[src/rtl/pipeline_hazard_ctrl_if.sv]
// Hazard-control bundle between the pipeline datapath and the stall/flush
// sequencer. The master side is the pipeline: it reports hazard sources and
// consumes the stall/flush enables. The slave side is pipeline_hazard_ctrl.
interface pipeline_hazard_ctrl_if;
  logic       idex_mem_read;
  logic [4:0] idex_rt;
  logic [4:0] ifid_rs;
  logic [4:0] ifid_rt;
  logic       exmem_pc_src;
  logic       dmem_req;
  logic       dmem_ready;
  logic       imem_ready;

  logic       stall_pc;
  logic       stall_ifid;
  logic       stall_idex;
  logic       stall_exmem;
  logic       flush_ifid;
  logic       flush_idex;
  logic       flush_exmem;
  logic       flush_memwb;
  logic [1:0] ctrl_state;
  logic       mem_timeout;

  modport master (
    output idex_mem_read, idex_rt, ifid_rs, ifid_rt,
           exmem_pc_src, dmem_req, dmem_ready, imem_ready,
    input  stall_pc, stall_ifid, stall_idex, stall_exmem,
           flush_ifid, flush_idex, flush_exmem, flush_memwb,
           ctrl_state, mem_timeout
  );

  modport slave (
    input  idex_mem_read, idex_rt, ifid_rs, ifid_rt,
           exmem_pc_src, dmem_req, dmem_ready, imem_ready,
    output stall_pc, stall_ifid, stall_idex, stall_exmem,
           flush_ifid, flush_idex, flush_exmem, flush_memwb,
           ctrl_state, mem_timeout
  );
endinterface

[src/rtl/pipeline_hazard_ctrl.sv]
// Stall/flush sequencer for the 5-stage pipeline. Merges data-memory wait,
// taken branch, fetch wait and load-use hazards into per-register hold and
// bubble enables, and watches data-memory waits with a saturating watchdog.
// Optional performance counters are built when HAZARD_PERF_EN is defined.
module pipeline_hazard_ctrl #(
  parameter int MEM_TIMEOUT = 64,
  parameter int CNT_W       = 8
) (
  input logic clock,
  input logic reset,
  pipeline_hazard_ctrl_if.slave hz
`ifdef HAZARD_PERF_EN
  ,
  output logic [31:0] perf_stall_cycles,
  output logic [31:0] perf_flush_events
`endif
);

  typedef enum logic [1:0] {
    ST_RUN   = 2'd0,
    ST_DWAIT = 2'd1,
    ST_ERR   = 2'd2
  } state_e;

  localparam logic [CNT_W-1:0] TIMEOUT_CNT = CNT_W'(MEM_TIMEOUT);
  localparam logic [CNT_W-1:0] CNT_ONE     = CNT_W'(1);

  state_e           state_q, state_d;
  logic [CNT_W-1:0] cnt_q, cnt_d;
  logic             timeout_q, timeout_d;

  logic dstall;
  logic lu;
  logic istall;
  logic branch_taken;

  assign dstall = hz.dmem_req & ~hz.dmem_ready;
  assign lu     = hz.idex_mem_read & (hz.idex_rt != 5'd0) &
                  ((hz.idex_rt == hz.ifid_rs) | (hz.idex_rt == hz.ifid_rt));
  assign istall = ~hz.imem_ready;

  assign hz.ctrl_state  = state_q;
  assign hz.mem_timeout = timeout_q;

  // Resolve hazards in strict priority: reset bubbles, data wait, branch, fetch wait, load-use.
  always_comb begin
    hz.stall_pc    = 1'b0;
    hz.stall_ifid  = 1'b0;
    hz.stall_idex  = 1'b0;
    hz.stall_exmem = 1'b0;
    hz.flush_ifid  = 1'b0;
    hz.flush_idex  = 1'b0;
    hz.flush_exmem = 1'b0;
    hz.flush_memwb = 1'b0;
    branch_taken   = 1'b0;
    if (reset) begin
      hz.flush_ifid  = 1'b1;
      hz.flush_idex  = 1'b1;
      hz.flush_exmem = 1'b1;
      hz.flush_memwb = 1'b1;
    end else if (dstall) begin
      hz.stall_pc    = 1'b1;
      hz.stall_ifid  = 1'b1;
      hz.stall_idex  = 1'b1;
      hz.stall_exmem = 1'b1;
      hz.flush_memwb = 1'b1;
    end else if (hz.exmem_pc_src) begin
      hz.flush_ifid  = 1'b1;
      hz.flush_idex  = 1'b1;
      hz.flush_exmem = 1'b1;
      branch_taken   = 1'b1;
    end else if (istall) begin
      hz.stall_pc    = 1'b1;
      hz.flush_ifid  = 1'b1;
    end else if (lu) begin
      hz.stall_pc    = 1'b1;
      hz.stall_ifid  = 1'b1;
      hz.flush_idex  = 1'b1;
    end
  end

  // Data-wait tracker: counts wait cycles, escalates to ERR at the watchdog limit.
  always_comb begin
    state_d   = state_q;
    cnt_d     = cnt_q;
    timeout_d = timeout_q;
    case (state_q)
      ST_RUN: begin
        if (dstall) begin
          state_d = ST_DWAIT;
          cnt_d   = CNT_ONE;
        end
      end
      ST_DWAIT: begin
        if (!dstall) begin
          state_d = ST_RUN;
          cnt_d   = '0;
        end else if (cnt_q >= TIMEOUT_CNT) begin
          state_d   = ST_ERR;
          timeout_d = 1'b1;
        end else begin
          cnt_d = cnt_q + CNT_ONE;
        end
      end
      ST_ERR: begin
        if (!dstall) begin
          state_d = ST_RUN;
          cnt_d   = '0;
        end
      end
      default: begin
        state_d = ST_RUN;
        cnt_d   = '0;
      end
    endcase
  end

  // State, watchdog counter and sticky timeout flag registers.
  always_ff @(posedge clock or posedge reset) begin
    if (reset) begin
      state_q   <= ST_RUN;
      cnt_q     <= '0;
      timeout_q <= 1'b0;
    end else begin
      state_q   <= state_d;
      cnt_q     <= cnt_d;
      timeout_q <= timeout_d;
    end
  end

`ifdef HAZARD_PERF_EN
  logic [31:0] perf_stall_cycles_q, perf_stall_cycles_d;
  logic [31:0] perf_flush_events_q, perf_flush_events_d;

  // Count PC-hold cycles and accepted branch redirects, wrapping naturally.
  always_comb begin
    perf_stall_cycles_d = perf_stall_cycles_q;
    perf_flush_events_d = perf_flush_events_q;
    if (hz.stall_pc) perf_stall_cycles_d = perf_stall_cycles_q + 32'd1;
    if (branch_taken) perf_flush_events_d = perf_flush_events_q + 32'd1;
  end

  // Performance counter registers.
  always_ff @(posedge clock or posedge reset) begin
    if (reset) begin
      perf_stall_cycles_q <= '0;
      perf_flush_events_q <= '0;
    end else begin
      perf_stall_cycles_q <= perf_stall_cycles_d;
      perf_flush_events_q <= perf_flush_events_d;
    end
  end

  assign perf_stall_cycles = perf_stall_cycles_q;
  assign perf_flush_events = perf_flush_events_q;
`endif

endmodule

[src/flat_wrapper.sv]
// flat-port wrapper written by rule: the top's interface ports become plain ports
module pipeline_hazard_ctrl_flat 
#(
  parameter int MEM_TIMEOUT = 64,
  parameter int CNT_W       = 8
)
  (clock, reset, hz_idex_mem_read, hz_idex_rt, hz_ifid_rs, hz_ifid_rt, hz_exmem_pc_src, hz_dmem_req, hz_dmem_ready, hz_imem_ready, hz_stall_pc, hz_stall_ifid, hz_stall_idex, hz_stall_exmem, hz_flush_ifid, hz_flush_idex, hz_flush_exmem, hz_flush_memwb, hz_ctrl_state, hz_mem_timeout);
  pipeline_hazard_ctrl_if hz_i ();
  input logic clock;
  input logic reset;
  input wire logic [$bits(hz_i.idex_mem_read)-1:0] hz_idex_mem_read;
  input wire logic [$bits(hz_i.idex_rt)-1:0] hz_idex_rt;
  input wire logic [$bits(hz_i.ifid_rs)-1:0] hz_ifid_rs;
  input wire logic [$bits(hz_i.ifid_rt)-1:0] hz_ifid_rt;
  input wire logic [$bits(hz_i.exmem_pc_src)-1:0] hz_exmem_pc_src;
  input wire logic [$bits(hz_i.dmem_req)-1:0] hz_dmem_req;
  input wire logic [$bits(hz_i.dmem_ready)-1:0] hz_dmem_ready;
  input wire logic [$bits(hz_i.imem_ready)-1:0] hz_imem_ready;
  output wire logic [$bits(hz_i.stall_pc)-1:0] hz_stall_pc;
  output wire logic [$bits(hz_i.stall_ifid)-1:0] hz_stall_ifid;
  output wire logic [$bits(hz_i.stall_idex)-1:0] hz_stall_idex;
  output wire logic [$bits(hz_i.stall_exmem)-1:0] hz_stall_exmem;
  output wire logic [$bits(hz_i.flush_ifid)-1:0] hz_flush_ifid;
  output wire logic [$bits(hz_i.flush_idex)-1:0] hz_flush_idex;
  output wire logic [$bits(hz_i.flush_exmem)-1:0] hz_flush_exmem;
  output wire logic [$bits(hz_i.flush_memwb)-1:0] hz_flush_memwb;
  output wire logic [$bits(hz_i.ctrl_state)-1:0] hz_ctrl_state;
  output wire logic [$bits(hz_i.mem_timeout)-1:0] hz_mem_timeout;
  assign hz_i.idex_mem_read = hz_idex_mem_read;
  assign hz_i.idex_rt = hz_idex_rt;
  assign hz_i.ifid_rs = hz_ifid_rs;
  assign hz_i.ifid_rt = hz_ifid_rt;
  assign hz_i.exmem_pc_src = hz_exmem_pc_src;
  assign hz_i.dmem_req = hz_dmem_req;
  assign hz_i.dmem_ready = hz_dmem_ready;
  assign hz_i.imem_ready = hz_imem_ready;
  assign hz_stall_pc = hz_i.stall_pc;
  assign hz_stall_ifid = hz_i.stall_ifid;
  assign hz_stall_idex = hz_i.stall_idex;
  assign hz_stall_exmem = hz_i.stall_exmem;
  assign hz_flush_ifid = hz_i.flush_ifid;
  assign hz_flush_idex = hz_i.flush_idex;
  assign hz_flush_exmem = hz_i.flush_exmem;
  assign hz_flush_memwb = hz_i.flush_memwb;
  assign hz_ctrl_state = hz_i.ctrl_state;
  assign hz_mem_timeout = hz_i.mem_timeout;
  pipeline_hazard_ctrl #(.MEM_TIMEOUT(MEM_TIMEOUT), .CNT_W(CNT_W)) u_core (.clock(clock), .reset(reset), .hz(hz_i));
endmodule
[config.mk]
export PLATFORM = ihp-sg13g2
export DESIGN_NAME = pipeline_hazard_ctrl_flat
export DESIGN_NICKNAME = d
export VERILOG_FILES = /design/src/rtl/pipeline_hazard_ctrl_if.sv /design/src/rtl/pipeline_hazard_ctrl.sv /design/src/flat_wrapper.sv
export SDC_FILE = /design/constraint.sdc
export NUM_CORES = 1
export LEC_CHECK = 0
export ABC_AREA = 1
export BUFFER_PORTS_ARGS = -buffer_cell sg13g2_buf_2
export CAP_MARGIN = 40
export CORE_MARGIN = 20
export CORE_UTILIZATION = 30
export CTS_BUF_LIST = sg13g2_buf_2 sg13g2_buf_4 sg13g2_buf_8
export CTS_CLUSTER_SIZE = 4
export DETAILED_ROUTE_END_ITERATION = 10
export GPL_TIMING_DRIVEN = 0
export PLACE_DENSITY = 0.5
export SKIP_LAST_GASP = 1
export SYNTH_ARGS = -nofsm -noshare
export SYNTH_HDL_FRONTEND = slang
export SYNTH_SLANG_ARGS = --single-unit
[constraint.sdc]
create_clock -name clock -period 2.62 [get_ports clock]
set_input_delay 0.655 -clock clock [delete_from_list [all_inputs] [get_ports clock]]
set_output_delay 0.655 -clock clock [all_outputs]
set_load 0.1 [all_outputs]
[After elaboration in Yosys (flattened, before gate mapping)]
Index checks and enable logic that the tools add are counted.
Word-level totals
  bits in registers: 11
  bits of input ports: 22
  word-level logic and storage cells: 55
Operators by class
  add/subtract/negate cells: 1
  magnitude comparators: 1
  equal/unequal tests: 8
  mux-type cells: 32
  bitwise operators: 5
  reduce and logical (&&, ||, !) cells: 5
Operators by type and width (count)
  $mux W8: 4
  $pmux W8 S3: 1
  $mux W1: 22
  $eq A5 B5 Y1: 2
  $reduce_and A3 Y1: 3
  $add A8 B1 Y8 const B: 1
  $ge A8 B7 Y1 const B: 1
  $mux W2: 4
  $ne A3 B3 Y1 const B: 2
  $pmux W2 S3: 1
  $reduce_bool A5 Y1: 1
  $and A1 B1 Y1: 3
  $eq A2 B1 Y1 const B: 1
  $eq A2 B2 Y1 const B: 1
  $logic_not A2 Y1: 1
  $ne A2 B1 Y1 const B: 1
  $ne A2 B2 Y1 const B: 1
  $not A1 Y1: 1
  $or A1 B1 Y1: 1

[Longest topological paths before layout]
Gate-level depths: netlist (run 1).
  depth in word-level cells: 8
  mapped depth: 9
  depth with buffers taken out: 9

[Worst setup path after synthesis (run 1)]
Ideal clock, no wire load.
  kind: input-to-output
  start point: in hz_dmem_req
  end point: out hz_stall_pc
  arrival: 2.665 ns
  setup slack: -0.700 ns
  stages: 7
  cells stage by stage: nor2b_2 inv_1 nor2_1 nor2_1 inv_1 nand2_1 nand2_1
On the way
  longest elaborated chain between the ends: 3
Ends and longest elaborated chain
  start: declaration: RTL line flat_wrapper.sv:16  | input wire logic [$bits(hz_i.dmem_req)-1:0] hz_dmem_req;
  $and A1 B1 Y1: RTL line pipeline_hazard_ctrl.sv:37  | assign dstall = hz.dmem_req & ~hz.dmem_ready;
  $mux W1: RTL line pipeline_hazard_ctrl.sv:61  | end else if (dstall) begin
  $mux W1: RTL line pipeline_hazard_ctrl.sv:56  | if (reset) begin
  end: declaration: RTL line flat_wrapper.sv:19  | output wire logic [$bits(hz_i.stall_pc)-1:0] hz_stall_pc;
No other way between the ends.

[Worst setup path in the final report (run 1)]
  start point: in hz_idex_rt[3]
  end point: out hz_stall_ifid
On the way
  longest elaborated chain between the ends: 8
Ends and longest elaborated chain
  start: declaration: RTL line flat_wrapper.sv:12  | input wire logic [$bits(hz_i.idex_rt)-1:0] hz_idex_rt;
  $eq A5 B5 Y1 / $reduce_bool A5 Y1 (equally long branches): RTL line pipeline_hazard_ctrl.sv:39, pipeline_hazard_ctrl.sv:38
  $or A1 B1 Y1 / $and A1 B1 Y1 (equally long branches): RTL line pipeline_hazard_ctrl.sv:39, pipeline_hazard_ctrl.sv:38
  $and A1 B1 Y1 *: RTL line pipeline_hazard_ctrl.sv:38  | assign lu = hz.idex_mem_read & (hz.idex_rt != 5'd0) &
  $mux W1 *: RTL line pipeline_hazard_ctrl.sv:75  | end else if (lu) begin
  $mux W1 *: RTL line pipeline_hazard_ctrl.sv:72  | end else if (istall) begin
  $mux W1 *: RTL line pipeline_hazard_ctrl.sv:67  | end else if (hz.exmem_pc_src) begin
  $mux W1 *: RTL line pipeline_hazard_ctrl.sv:61
  $mux W1 *: RTL line pipeline_hazard_ctrl.sv:56
  end: declaration: RTL line flat_wrapper.sv:20  | output wire logic [$bits(hz_i.stall_ifid)-1:0] hz_stall_ifid;
Mark *: on every way between the ends. The rest lies on a longest branch, timed or not.

==> summary.txt, run 1 <==
CTS
  – Longest Clk Path Bufs: 2
  – Clock Sinks: 11
  – Hold-fix buffer count after cts: 0
  – Reg clk slew, reported paths: 0.07 ns
  – Clock latency on the worst-skew pair: 0.16 ns
  – CTS tree: done
  – Post-CTS Repair Setup Buffers: 0
  – CTS Buf Count: 3
  – Root Driver: buf_2
  – Post_cts resized: 0
  – CTS H-Tree Depth: 1

Power
  – LEAKAGE: 150 nW
  – Pwr Density: 239 nW/µm²
  – Total Power: 393 µW
  – VDD IR max: 0.000714 V

Placed design
  – Placed inst area: 1610 µm²
  – Placer Congestion: 0.590
  – Placed Cells incl. Taps: 132
  – Setup WS pre-CTS: 0.462 ns
  – DP HPWL: 2320 µm
  – Buffers on Ports: 32

Hold path
  – Min-Delay Path Class: reg2reg
  – Hold_sp: u_core.cnt_q[7]$_DFFE_PP0P_
  – Hold EP: u_core.cnt_q[7]$_DFFE_PP0P_
  – WHS Path Cells: 2

STA
  – Final hold vios: 0
  – Minimum clock period: 2.16 ns
  – Skew final: 0.00388 ns
  – Fmax: 464 MHz
  – RSZ-0062 raised after global routing: false
  – Final setup vio count: 0
  – Max Transition Viols Final: 0
  – Max-fanout violation count: 0
  – Setup WS post-layout: 0.463 ns
  – Tightest Pin Transition: 0.227 ns
  – Slew Limit Headroom: 91.0%
  – Fin crit share: 82.3%

Critical path
  – Critical path required time: 1.97 ns
  – Critical path launch point type: primary input
  – Register-to-register setup slack: 1.63 ns
  – Crit-path cells: buf_2 > xnor2_1 > nand2_1 > nor2_1 > nand2_1 > nand2_1 > nand2_1 > nand2_1 > nand2_1 > inv_1 > buf_2
  – CP most frequent cell: nand2_1
  – CP top delay family: simple AND/OR/NAND/NOR gates
  – Worst path max stage delay: 0.22 ns
  – Reg2Reg Depth: 7
  – Highest-delay cell along the critical path: buf_2
  – Reg-to-Reg Start: u_core.cnt_q[0]$_DFFE_PP0P_
  – CP max FO: 3
  – Critical Path End Type: output port
  – Worst r2r dst: u_core.cnt_q[5]$_DFFE_PP0P_
  – Critical path class: in2out
  – Crit path DAT: 1.50 ns
  – Buf+Inv Stages, Crit Path: 3

Synth
  – Yosys top cell area share: 41.5%
  – Primary FF master, synth: dfrbpq_1
  – Post-synth top cells: nand2_1 (18), inv_1 (15), nor2_1 (12), dfrbpq_1 (11)
  – Ys Warns: 1
  – Register area share after synthesis: 41.5%
  – Syn avg cell area: 13.3 µm²
  – Mapped Nets: 120
  – Synth top area cells: dfrbpq_1 (41%), nand2_1 (10%), xnor2_1 (7.8%)
  – Synth Cell Area: 1300 µm²
  – Most area-hungry cell type in the Yosys netlist: dfrbpq_1
  – Library cells used by synthesis: 17
  – Count leader, synth: nand2_1
  – Synthesis-stage register bit count: 11
  – Cells after synthesis: 98

Global routing
  – Metal2 Use GR: 8.69%
  – Initial antenna violation count: 0
  – Metal4 Use GR: 0%
  – Largest net degree at the start of global routing: 9
  – Grt total ovfl: 0
  – Most Crowded Layer GR: Metal2
  – Grt Metal3 use: 6.18%
  – Vias in the first global route: 718
  – Overall Global Routing Usage: 3.64%
  – First-pass GRT wire length: 4390 µm

Floorplanning
  – # Taps: 0
  – # rows: 16
  – Die H: 106 µm
  – Core area: 3950 µm²
  – Die X: 106 µm
  – Top Ports: 33
  – Die ar.: 11,200 µm²
  – Initial core utilization: 32.9%

Routing
  – Via density per instance: 4.69
  – Total number of vias: 638
  – Post-Route WL: 2640 µm
  – DRC: 0
  – Initial DRC count: 34
  – First-pass DRT Iterations: 4
  – DRT antenna net count: 0
  – WL per Instance: 19.4 µm

Layout
  – Post-route cell area: 1640 µm²
  – Fraction of layout cells with a size suffix above 1: 33.8%
  – Area Growth Syn to Fin: 26.5%
  – # diodes: 0
  – Final Non-Filler Cells: 136
  – Nets: 159

Run status
  – Status: finished, final reports clean

Job
  – Max-Cap Viols: 0
==> sequential cells by signal, indices dropped and copies added (netlist names) <==
name                   cells
u_core.hz.ctrl_state       2
u_core.cnt_q               8
u_core.hz.mem_timeout      1
==> worst max path at each step <==
stage	startpoint	end	slack (ns)	cells after the start
2_1_floorplan	hz_dmem_req	hz_stall_pc	-0.03	7
3_3_place_gp	hz_idex_rt[0]	hz_stall_pc	0.48	11
3_5_place_dp	hz_idex_rt[3]	hz_stall_pc	0.46	11
4_1_cts	hz_idex_rt[3]	hz_stall_pc	0.46	11
5_1_grt	hz_idex_rt[3]	hz_stall_ifid	0.36	11
6_report	hz_idex_rt[3]	hz_stall_ifid	0.46	11
==> per-stage QoR <==
step                      util (%)  TNS, ns  hold WS, ns
final                         41.6        0        0.283
after global routing          41.6        0        0.311
after CTS                     41.6        0        0.287
after detailed placement      40.8        0        0.268
after global placement        40.4        0        0.271
after floorplan                  -  -0.0676        0.254
==> layout make-up <==
type / count / area, µm²
Sequential cell: 11 / 539
Timing Repair Buffer: 34 / 305
Inverter: 15 / 81.6
Multi-Input combinational cell: 71 / 679
Clock inverter: 1 / 5.44
Clock buffer: 3 / 27.2
Buffer: 1 / 7.26
Fill cell: 255 / 2300
==> per-layer routing <==
metal | vias up | wire length, µm
Metal5 | - | 0
Metal1 | 382 | -
Metal2 | 252 | 1370
Metal3 | 4 | 1250
Metal4 | 0 | 19
==> power by group <==
part           switching, mW  internal (mW)
combinational         0.0600         0.0297
clock                 0.0346         0.0240
sequential           0.00555          0.239
==> cell usage in the layout (no fill, tap or decap) <==
master,synthesis,routed
o21ai_1,4,4
nor2_1,12,10
nand3_1,1,1
xor2_1,3,3
nor3_1,4,4
a21oi_1,7,7
nand2b_1,2,2
xnor2_1,7,7
nor2b_2,1,1
dfrbpq_1,11,11
nand2_1,18,18
inv_1,15,16
nor2b_1,3,3
nor2_2,2,4
mux2_1,1,1
nand2_2,6,6
buf_1,1,3
buf_2,0,35
==> logic make-up after synthesis <==
family | share of synthesized area [%]
buffers and inverters | 6.84
and+or+nand+nor | 31.4
xor gates and xnor gates | 11.2
DFF | 41.5
AOI/OAI and AO/OA | 7.68
muxes | 1.40
==> worst reg2reg max path, stage by stage (launching register included) <==
cell and delay, ns:
dfrbpq_1 0.24, nand2_2 0.08, inv_1 0.04, nand3_1 0.12
nor2b_1 0.11, nor2b_1 0.15, nor2_1 0.05, nor3_1 0.07
Note: power is estimated with default switching activity, not from simulation.
==> inputs of run 2 (changes only) <==
--- a/config.mk
+++ b/config.mk
@@ -5,7 +5,7 @@
 export SDC_FILE = /design/constraint.sdc
 export NUM_CORES = 1
 export LEC_CHECK = 0
-export ABC_AREA = 1
+export ABC_AREA = 0
 export BUFFER_PORTS_ARGS = -buffer_cell sg13g2_buf_2
 export CAP_MARGIN = 40
 export CORE_MARGIN = 20
@@ -14,7 +14,7 @@
 export CTS_CLUSTER_SIZE = 4
 export DETAILED_ROUTE_END_ITERATION = 10
 export GPL_TIMING_DRIVEN = 0
-export PLACE_DENSITY = 0.5
+export PLACE_DENSITY = 0.49
 export SKIP_LAST_GASP = 1
 export SYNTH_ARGS = -nofsm -noshare
 export SYNTH_HDL_FRONTEND = slang
==> constraint.sdc (replaced) <==
create_clock -name clock -period 2.21 [get_ports clock]
set_input_delay 0.5525 -clock clock [delete_from_list [all_inputs] [get_ports clock]]
set_output_delay 0.5525 -clock clock [all_outputs]
set_load 0.1 [all_outputs]
==> run 2 against run 1 <==
Effect of this change:
- clock skew fell by 0.0033 ns
- largest power group unchanged
- sequential share of layout area fell by 1.6 points
- core utilization fell by 1.6 points
- power rose by 14%
- largest cell class unchanged
==> summary.txt, run 2 <==
Placed design
  – Buffers on Ports: 32
  – Placer Congestion: 0.578
  – Setup WS pre-CTS: 0.157 ns
  – DP HPWL: 2590 µm

Critical path
  – Crit-path cells: buf_2 > xor2_1 > nor3_1 > a22oi_1 > nand3b_1 > o21ai_1 > buf_2
  – Critical Path End Type: output port
  – Reg-to-Reg Start: u_core.hz.ctrl_state[0]$_DFFE_PP0P_
  – Worst path max stage delay: 0.24 ns
  – Crit path DAT: 1.51 ns
  – Worst r2r dst: u_core.cnt_q[5]$_DFFE_PP0P_
  – Reg2Reg Depth: 6
  – Buf+Inv Stages, Crit Path: 2
  – CP most frequent cell: buf_2
  – Highest-delay cell along the critical path: buf_2
  – Register-to-register setup slack: 0.82 ns
  – CP top delay family: buffers and inverters
  – Critical path launch point type: primary input
  – Critical path class: in2out
  – CP max FO: 3
  – Critical path required time: 1.66 ns

Layout
  – Nets: 157
  – Leading cell types in the layout, fill and taps excluded: buf_2 (35), o21ai_1 (12), xor2_1 (11), dfrbpq_1 (11), and2_1 (8)
  – Area Growth Syn to Fin: 26.4%
  – Most common cell after layout, fill and taps aside: buf_2
  – Final core occ: 40.1%
  – Fillers: 283
  – # diodes: 0
  – Max FFs per register: 8
  – Fraction of layout cells with a size suffix above 1: 28.4%
  – Largest register by flop count: u_core.cnt_q

Floorplanning
  – # Taps: 0
  – Die H: 108 µm
  – Core area: 4320 µm²
  – Initial core utilization: 31.7%
  – Die ar.: 11,600 µm²
  – Top Ports: 33
  – Die X: 108 µm
  – # rows: 17

Synth
  – Mapped Nets: 116
  – Count leader, synth: o21ai_1
  – Synth Cell Area: 1370 µm²
  – Most area-hungry cell type in the Yosys netlist: dfrbpq_1
  – Primary FF master, synth: dfrbpq_1
  – Synthesis-stage register bit count: 11
  – Syn avg cell area: 14.6 µm²
  – Cells after synthesis: 94
  – Post-synth top cells: o21ai_1 (12), dfrbpq_1 (11), xor2_1 (11), and2_1 (8), nor2_1 (8)
  – Library cells used by synthesis: 25
  – Ys Warns: 1
  – Yosys top cell area share: 39.3%
  – Synth top area cells: dfrbpq_1 (39%), xor2_1 (12%), o21ai_1 (7.9%)
  – Register area share after synthesis: 39.3%

CTS
  – Hold-fix buffer count after cts: 0
  – Reg clk slew, reported paths: 0.07 ns
  – CTS tree: done
  – Longest Clk Path Bufs: 2
  – CTS Buf Count: 3
  – Root Driver: buf_2
  – Post_cts resized: 0
  – Clock latency on the worst-skew pair: 0.17 ns
  – Post-CTS Repair Setup Buffers: 0
  – CTS H-Tree Depth: 1
  – Clock Sinks: 11

STA
  – Max-fanout violation count: 0
  – Fmax: 486 MHz
  – RSZ-0062 raised after global routing: false
  – Fin crit share: 93.2%
  – Minimum clock period: 2.06 ns
  – Final setup vio count: 0
  – Skew final: 0.000585 ns
  – Tightest Pin Transition: 0.302 ns
  – Setup WS post-layout: 0.151 ns
  – Slew Limit Headroom: 87.9%
  – Final hold vios: 0
  – Max Transition Viols Final: 0

Routing
  – DRT antenna net count: 0
  – Post-Route WL: 3150 µm
  – Initial DRC count: 36
  – WL per Instance: 23.5 µm
  – DRC: 0
  – Total number of vias: 722
  – First-pass DRT Iterations: 4
  – Via density per instance: 5.39

Global routing
  – First-pass GRT wire length: 5220 µm
  – Initial antenna violation count: 0
  – Grt total ovfl: 0
  – Largest net degree at the start of global routing: 9
  – Vias in the first global route: 836
  – Overall Global Routing Usage: 4.25%

Run status
  – Status: finished, final reports clean

Power
  – LEAKAGE: 168 nW
  – VDD IR max: 0.00139 V
  – Pwr Density: 259 nW/µm²

Job
  – Max-Cap Viols: 0

Hold path
  – Hold_sp: u_core.cnt_q[7]$_DFFE_PP0P_
  – Min-Delay Path Class: reg2reg
  – Hold EP: u_core.cnt_q[7]$_DFFE_PP0P_
  – WHS Path Cells: 1
run 2: layout make-up:
type / instances / area (µm²) / area share [%]
Clock inverter: 1 / 5.44 / 0.314
Timing Repair Buffer: 36 / 319 / 18.4
Clock buffer: 3 / 27.2 / 1.57
Inverter: 6 / 32.7 / 1.89
Multi-Input combinational cell: 76 / 800 / 46.2
Sequential cell: 11 / 539 / 31.1
Buffer: 1 / 7.26 / 0.419
run 2: stage by stage:
stage / std cells / hold WS [ns] / setup TNS, ns / power (mW) / area [µm²]
2_1_floorplan: 94 / 0.256 / -0.206 / 0.349 / 1380
3_3_place_gp: 126 / 0.268 / 0 / 0.380 / 1670
3_5_place_dp: 130 / 0.269 / 0 / 0.381 / 1700
4_1_cts: 134 / 0.288 / 0 / 0.451 / 1730
5_1_grt: 134 / 0.299 / 0 / 0.465 / 1730
6_report: 134 / 0.286 / 0 / 0.448 / 1730
run 2: worst max-delay path by stage:
stage	from	endpoint	cells past startpoint
2_1_floorplan	hz_dmem_ready	hz_flush_ifid	3
3_3_place_gp	hz_idex_rt[1]	hz_flush_idex	7
3_5_place_dp	hz_idex_rt[1]	hz_flush_idex	7
4_1_cts	hz_idex_rt[1]	hz_flush_idex	7
5_1_grt	hz_idex_rt[1]	hz_flush_idex	7
6_report	hz_idex_rt[1]	hz_flush_idex	7
run 2: metal layers:
metal / GRT usage [%] / wire length (µm) / vias to the layer above
Metal4: 0 / 0 / 0
Metal2: 10.3 / 1720 / 314
Metal5: 0 / 0 / -
Metal1: - / - / 408
Metal3: 7.09 / 1430 / 0
run 2: logic make-up (layout without fill, tap and decap cells):
| family | count (synthesis) | count (layout) | synth area share [%] |
|---|---|---|---|
| AO/OA/AOI/OAI | 19 | 19 | 13.6 |
| XOR/XNOR | 12 | 12 | 12.7 |
| buffers and inverters | 7 | 47 | 2.91 |
| flip-flops | 11 | 11 | 39.3 |
| multiplexers | 3 | 3 | 3.97 |
| AND/OR/NAND/NOR | 42 | 42 | 27.4 |
run 2: where the power goes:
part / total (mW) / internal, mW / switching, mW
registers: 0.277 / 0.274 / 0.00360
clock network: 0.0718 / 0.0285 / 0.0431
logic: 0.0987 / 0.0347 / 0.0640
==> inputs of run 3 (changes only) <==
--- a/config.mk
+++ b/config.mk
@@ -8,13 +8,13 @@
 export ABC_AREA = 0
 export BUFFER_PORTS_ARGS = -buffer_cell sg13g2_buf_2
 export CAP_MARGIN = 40
-export CORE_MARGIN = 20
-export CORE_UTILIZATION = 30
+export CORE_AREA = 20 20 83 86
 export CTS_BUF_LIST = sg13g2_buf_2 sg13g2_buf_4 sg13g2_buf_8
 export CTS_CLUSTER_SIZE = 4
 export DETAILED_ROUTE_END_ITERATION = 10
+export DIE_AREA = 0 0 103 106
 export GPL_TIMING_DRIVEN = 0
-export PLACE_DENSITY = 0.49
+export PLACE_DENSITY = 0.57
 export SKIP_LAST_GASP = 1
 export SYNTH_ARGS = -nofsm -noshare
 export SYNTH_HDL_FRONTEND = slang
==> constraint.sdc (replaced) <==
create_clock -name clock -period 2.2 [get_ports clock]
set_input_delay 0.55 -clock clock [delete_from_list [all_inputs] [get_ports clock]]
set_output_delay 0.55 -clock clock [all_outputs]
set_load 0.1 [all_outputs]
==> run 3 against run 2 <==
Effect of this change:
- power is 0.70% higher
- critical path type unchanged
- final area stayed put
- critical path depth stayed put
- die area is 5.7% lower
- hold slack better by 0.0028 ns
- core utilization is 5.8 points higher
- clock-buffer cell count stayed put
- worst setup slack worse by 0.0034 ns
==> summary.txt, run 3 (synthesis gave the netlist of run 2 again) <==
Hold path
  – Min-Delay Path Class: reg2reg
  – Hold_sp: u_core.cnt_q[7]$_DFFE_PP0P_

Critical path
  – Highest-delay cell along the critical path: buf_2
  – Crit-path cells: buf_2 > xor2_1 > nor3_1 > a22oi_1 > nand3b_1 > o21ai_1 > buf_2
  – Critical Path End Type: output port
  – CP startpoint: hz_idex_rt[1]
  – CP most frequent cell: buf_2
  – Worst path max stage delay: 0.24 ns
  – Critical path class: in2out
  – Critical path launch point type: primary input
  – CP max FO: 3
  – Critical path required time: 1.65 ns
  – Reg-to-Reg Start: u_core.hz.ctrl_state[0]$_DFFE_PP0P_
  – Crit path DAT: 1.50 ns

CTS
  – Post_cts resized: 0
  – Clock Sinks: 11
  – CTS H-Tree Depth: 1
  – CTS tree: done
  – Hold-fix buffer count after cts: 0
  – Root Driver: buf_2
  – CTS Buf Count: 3
  – Reg clk slew, reported paths: 0.07 ns
  – Clock latency on the worst-skew pair: 0.17 ns
  – Post-CTS Repair Setup Buffers: 0
  – Longest Clk Path Bufs: 2

Routing
  – Metal4 WL post-DR: 34 µm
  – Total number of vias: 745
  – Metal2 WL: 1560 µm
  – Initial DRC count: 30
  – Via density per instance: 5.56
  – First-pass DRT Iterations: 4
  – DRT antenna net count: 0
  – DRC: 0
  – Metal3 wire len: 1430 µm
  – WL per Instance: 22.5 µm
  – Post-Route WL: 3020 µm

Floorplanning
  – Die H: 106 µm
  – # Taps: 0
  – # rows: 16
  – Core area: 3770 µm²
  – Initial core utilization: 36.3%
  – Die X: 103 µm
  – Die ar.: 10,900 µm²
  – Top Ports: 33

Layout
  – Largest register by flop count: u_core.cnt_q
  – # diodes: 0
  – Area Growth Syn to Fin: 26.4%
  – Final Non-Filler Cells: 134
  – Leading cell types in the layout, fill and taps excluded: buf_2 (35), o21ai_1 (12), xor2_1 (11), dfrbpq_1 (11), and2_1 (8)
  – Nets: 157
  – Max FFs per register: 8
  – Fraction of layout cells with a size suffix above 1: 28.4%
  – Most common cell after layout, fill and taps aside: buf_2

Global routing
  – Vias in the first global route: 789
  – Largest net degree at the start of global routing: 9
  – Overall Global Routing Usage: 4.01%
  – Initial antenna violation count: 0
  – Grt total ovfl: 0
  – First-pass GRT wire length: 4720 µm

Power
  – Internal Pwr Total: 338 µW
  – VDD IR max: 0.000699 V
  – Net switching power: 113 µW
  – Clock Power Share: 16.4%
  – Sw frac: 25.0%
  – LEAKAGE: 136 nW
  – Comb pwr share: 21.8%
  – Sequential share of power: 61.7%
  – Total Power: 451 µW
  – Pwr Density: 261 nW/µm²

Placed design
  – DP HPWL: 2520 µm
  – Setup WS pre-CTS: 0.160 ns
  – Buffers on Ports: 32
  – Placer Congestion: 0.586
  – Placed Cells incl. Taps: 130

STA
  – Max-fanout violation count: 0
  – Final setup vio count: 0
  – Slew Limit Headroom: 88.0%
  – RSZ-0062 raised after global routing: false
  – Max Transition Viols Final: 0
  – Tightest Pin Transition: 0.302 ns
  – Setup WS post-layout: 0.147 ns
  – Minimum clock period: 2.05 ns
  – Skew final: 0.00214 ns
  – Final hold vios: 0
  – Worst hold margin: 0.289 ns
  – Fmax: 487 MHz
  – Fin crit share: 93.3%

Run status
  – Status: finished, final reports clean

Job
  – Max-Cap Viols: 0
[run 3: cell counts in the layout (fill, tap and decap cells not counted)]
No cell type changed its count.
[run 3: final timing paths]
path	to	slack [ns]	depth (start not counted)
min in group asynchronous	u_core.cnt_q[2]$_DFFE_PP0P_	0.78	3
worst max register to register	u_core.cnt_q[5]$_DFFE_PP0P_	0.82	6
max in group asynchronous	u_core.hz.ctrl_state[0]$_DFFE_PP0P_	1.34	3
worst max-delay path	hz_flush_idex	0.15	7
worst min-delay path	u_core.cnt_q[7]$_DFFE_PP0P_	0.29	1
worst min register to register	u_core.cnt_q[7]$_DFFE_PP0P_	0.29	1
[run 3: stage by stage]
stage	instance area (µm²)	util (%)	setup TNS, ns
global placement	1670	44.2	0
floorplan	1380	-	-0.216
finish	1730	45.9	0
global route	1730	45.9	0
detailed placement	1700	45.0	0
CTS	1730	45.9	0
[run 3: power groups by stage]
stage	Sequential, mW	Clock (mW)	Combinational (mW)
2_1_floorplan	0.290	0	0.0611
3_3_place_gp	0.285	0	0.0954
3_5_place_dp	0.284	0	0.0985
4_1_cts	0.278	0.0775	0.0990
5_1_grt	0.278	0.0837	0.106
6_report	0.278	0.0741	0.0985
[run 3: layout make-up]
cell class                 count  area, µm²
buffer                         1       7.26
clock buffer                   3       27.2
clock inverter                 1       5.44
fill                         229       2040
inverter                       6       32.7
multi-input combinational     76        800
sequential                    11        539
timing repair buffer          36        319
[run 3: critical path, delay by kind of cell]
kind                   cells  cell delay (ns)
XOR/XNOR                   1             0.10
buffers and inverters      2             0.32
AND/OR/NAND/NOR            2             0.30
AO/OA/AOI/OAI              2             0.23
[run 3: per-layer routing]
layer	GRT usage, %	share of wire [%]	up-vias
Metal5	0	0	-
Metal4	0	1.1	0
Metal3	6.91	47	10
Metal2	9.47	51	325
Metal1	-	-	410
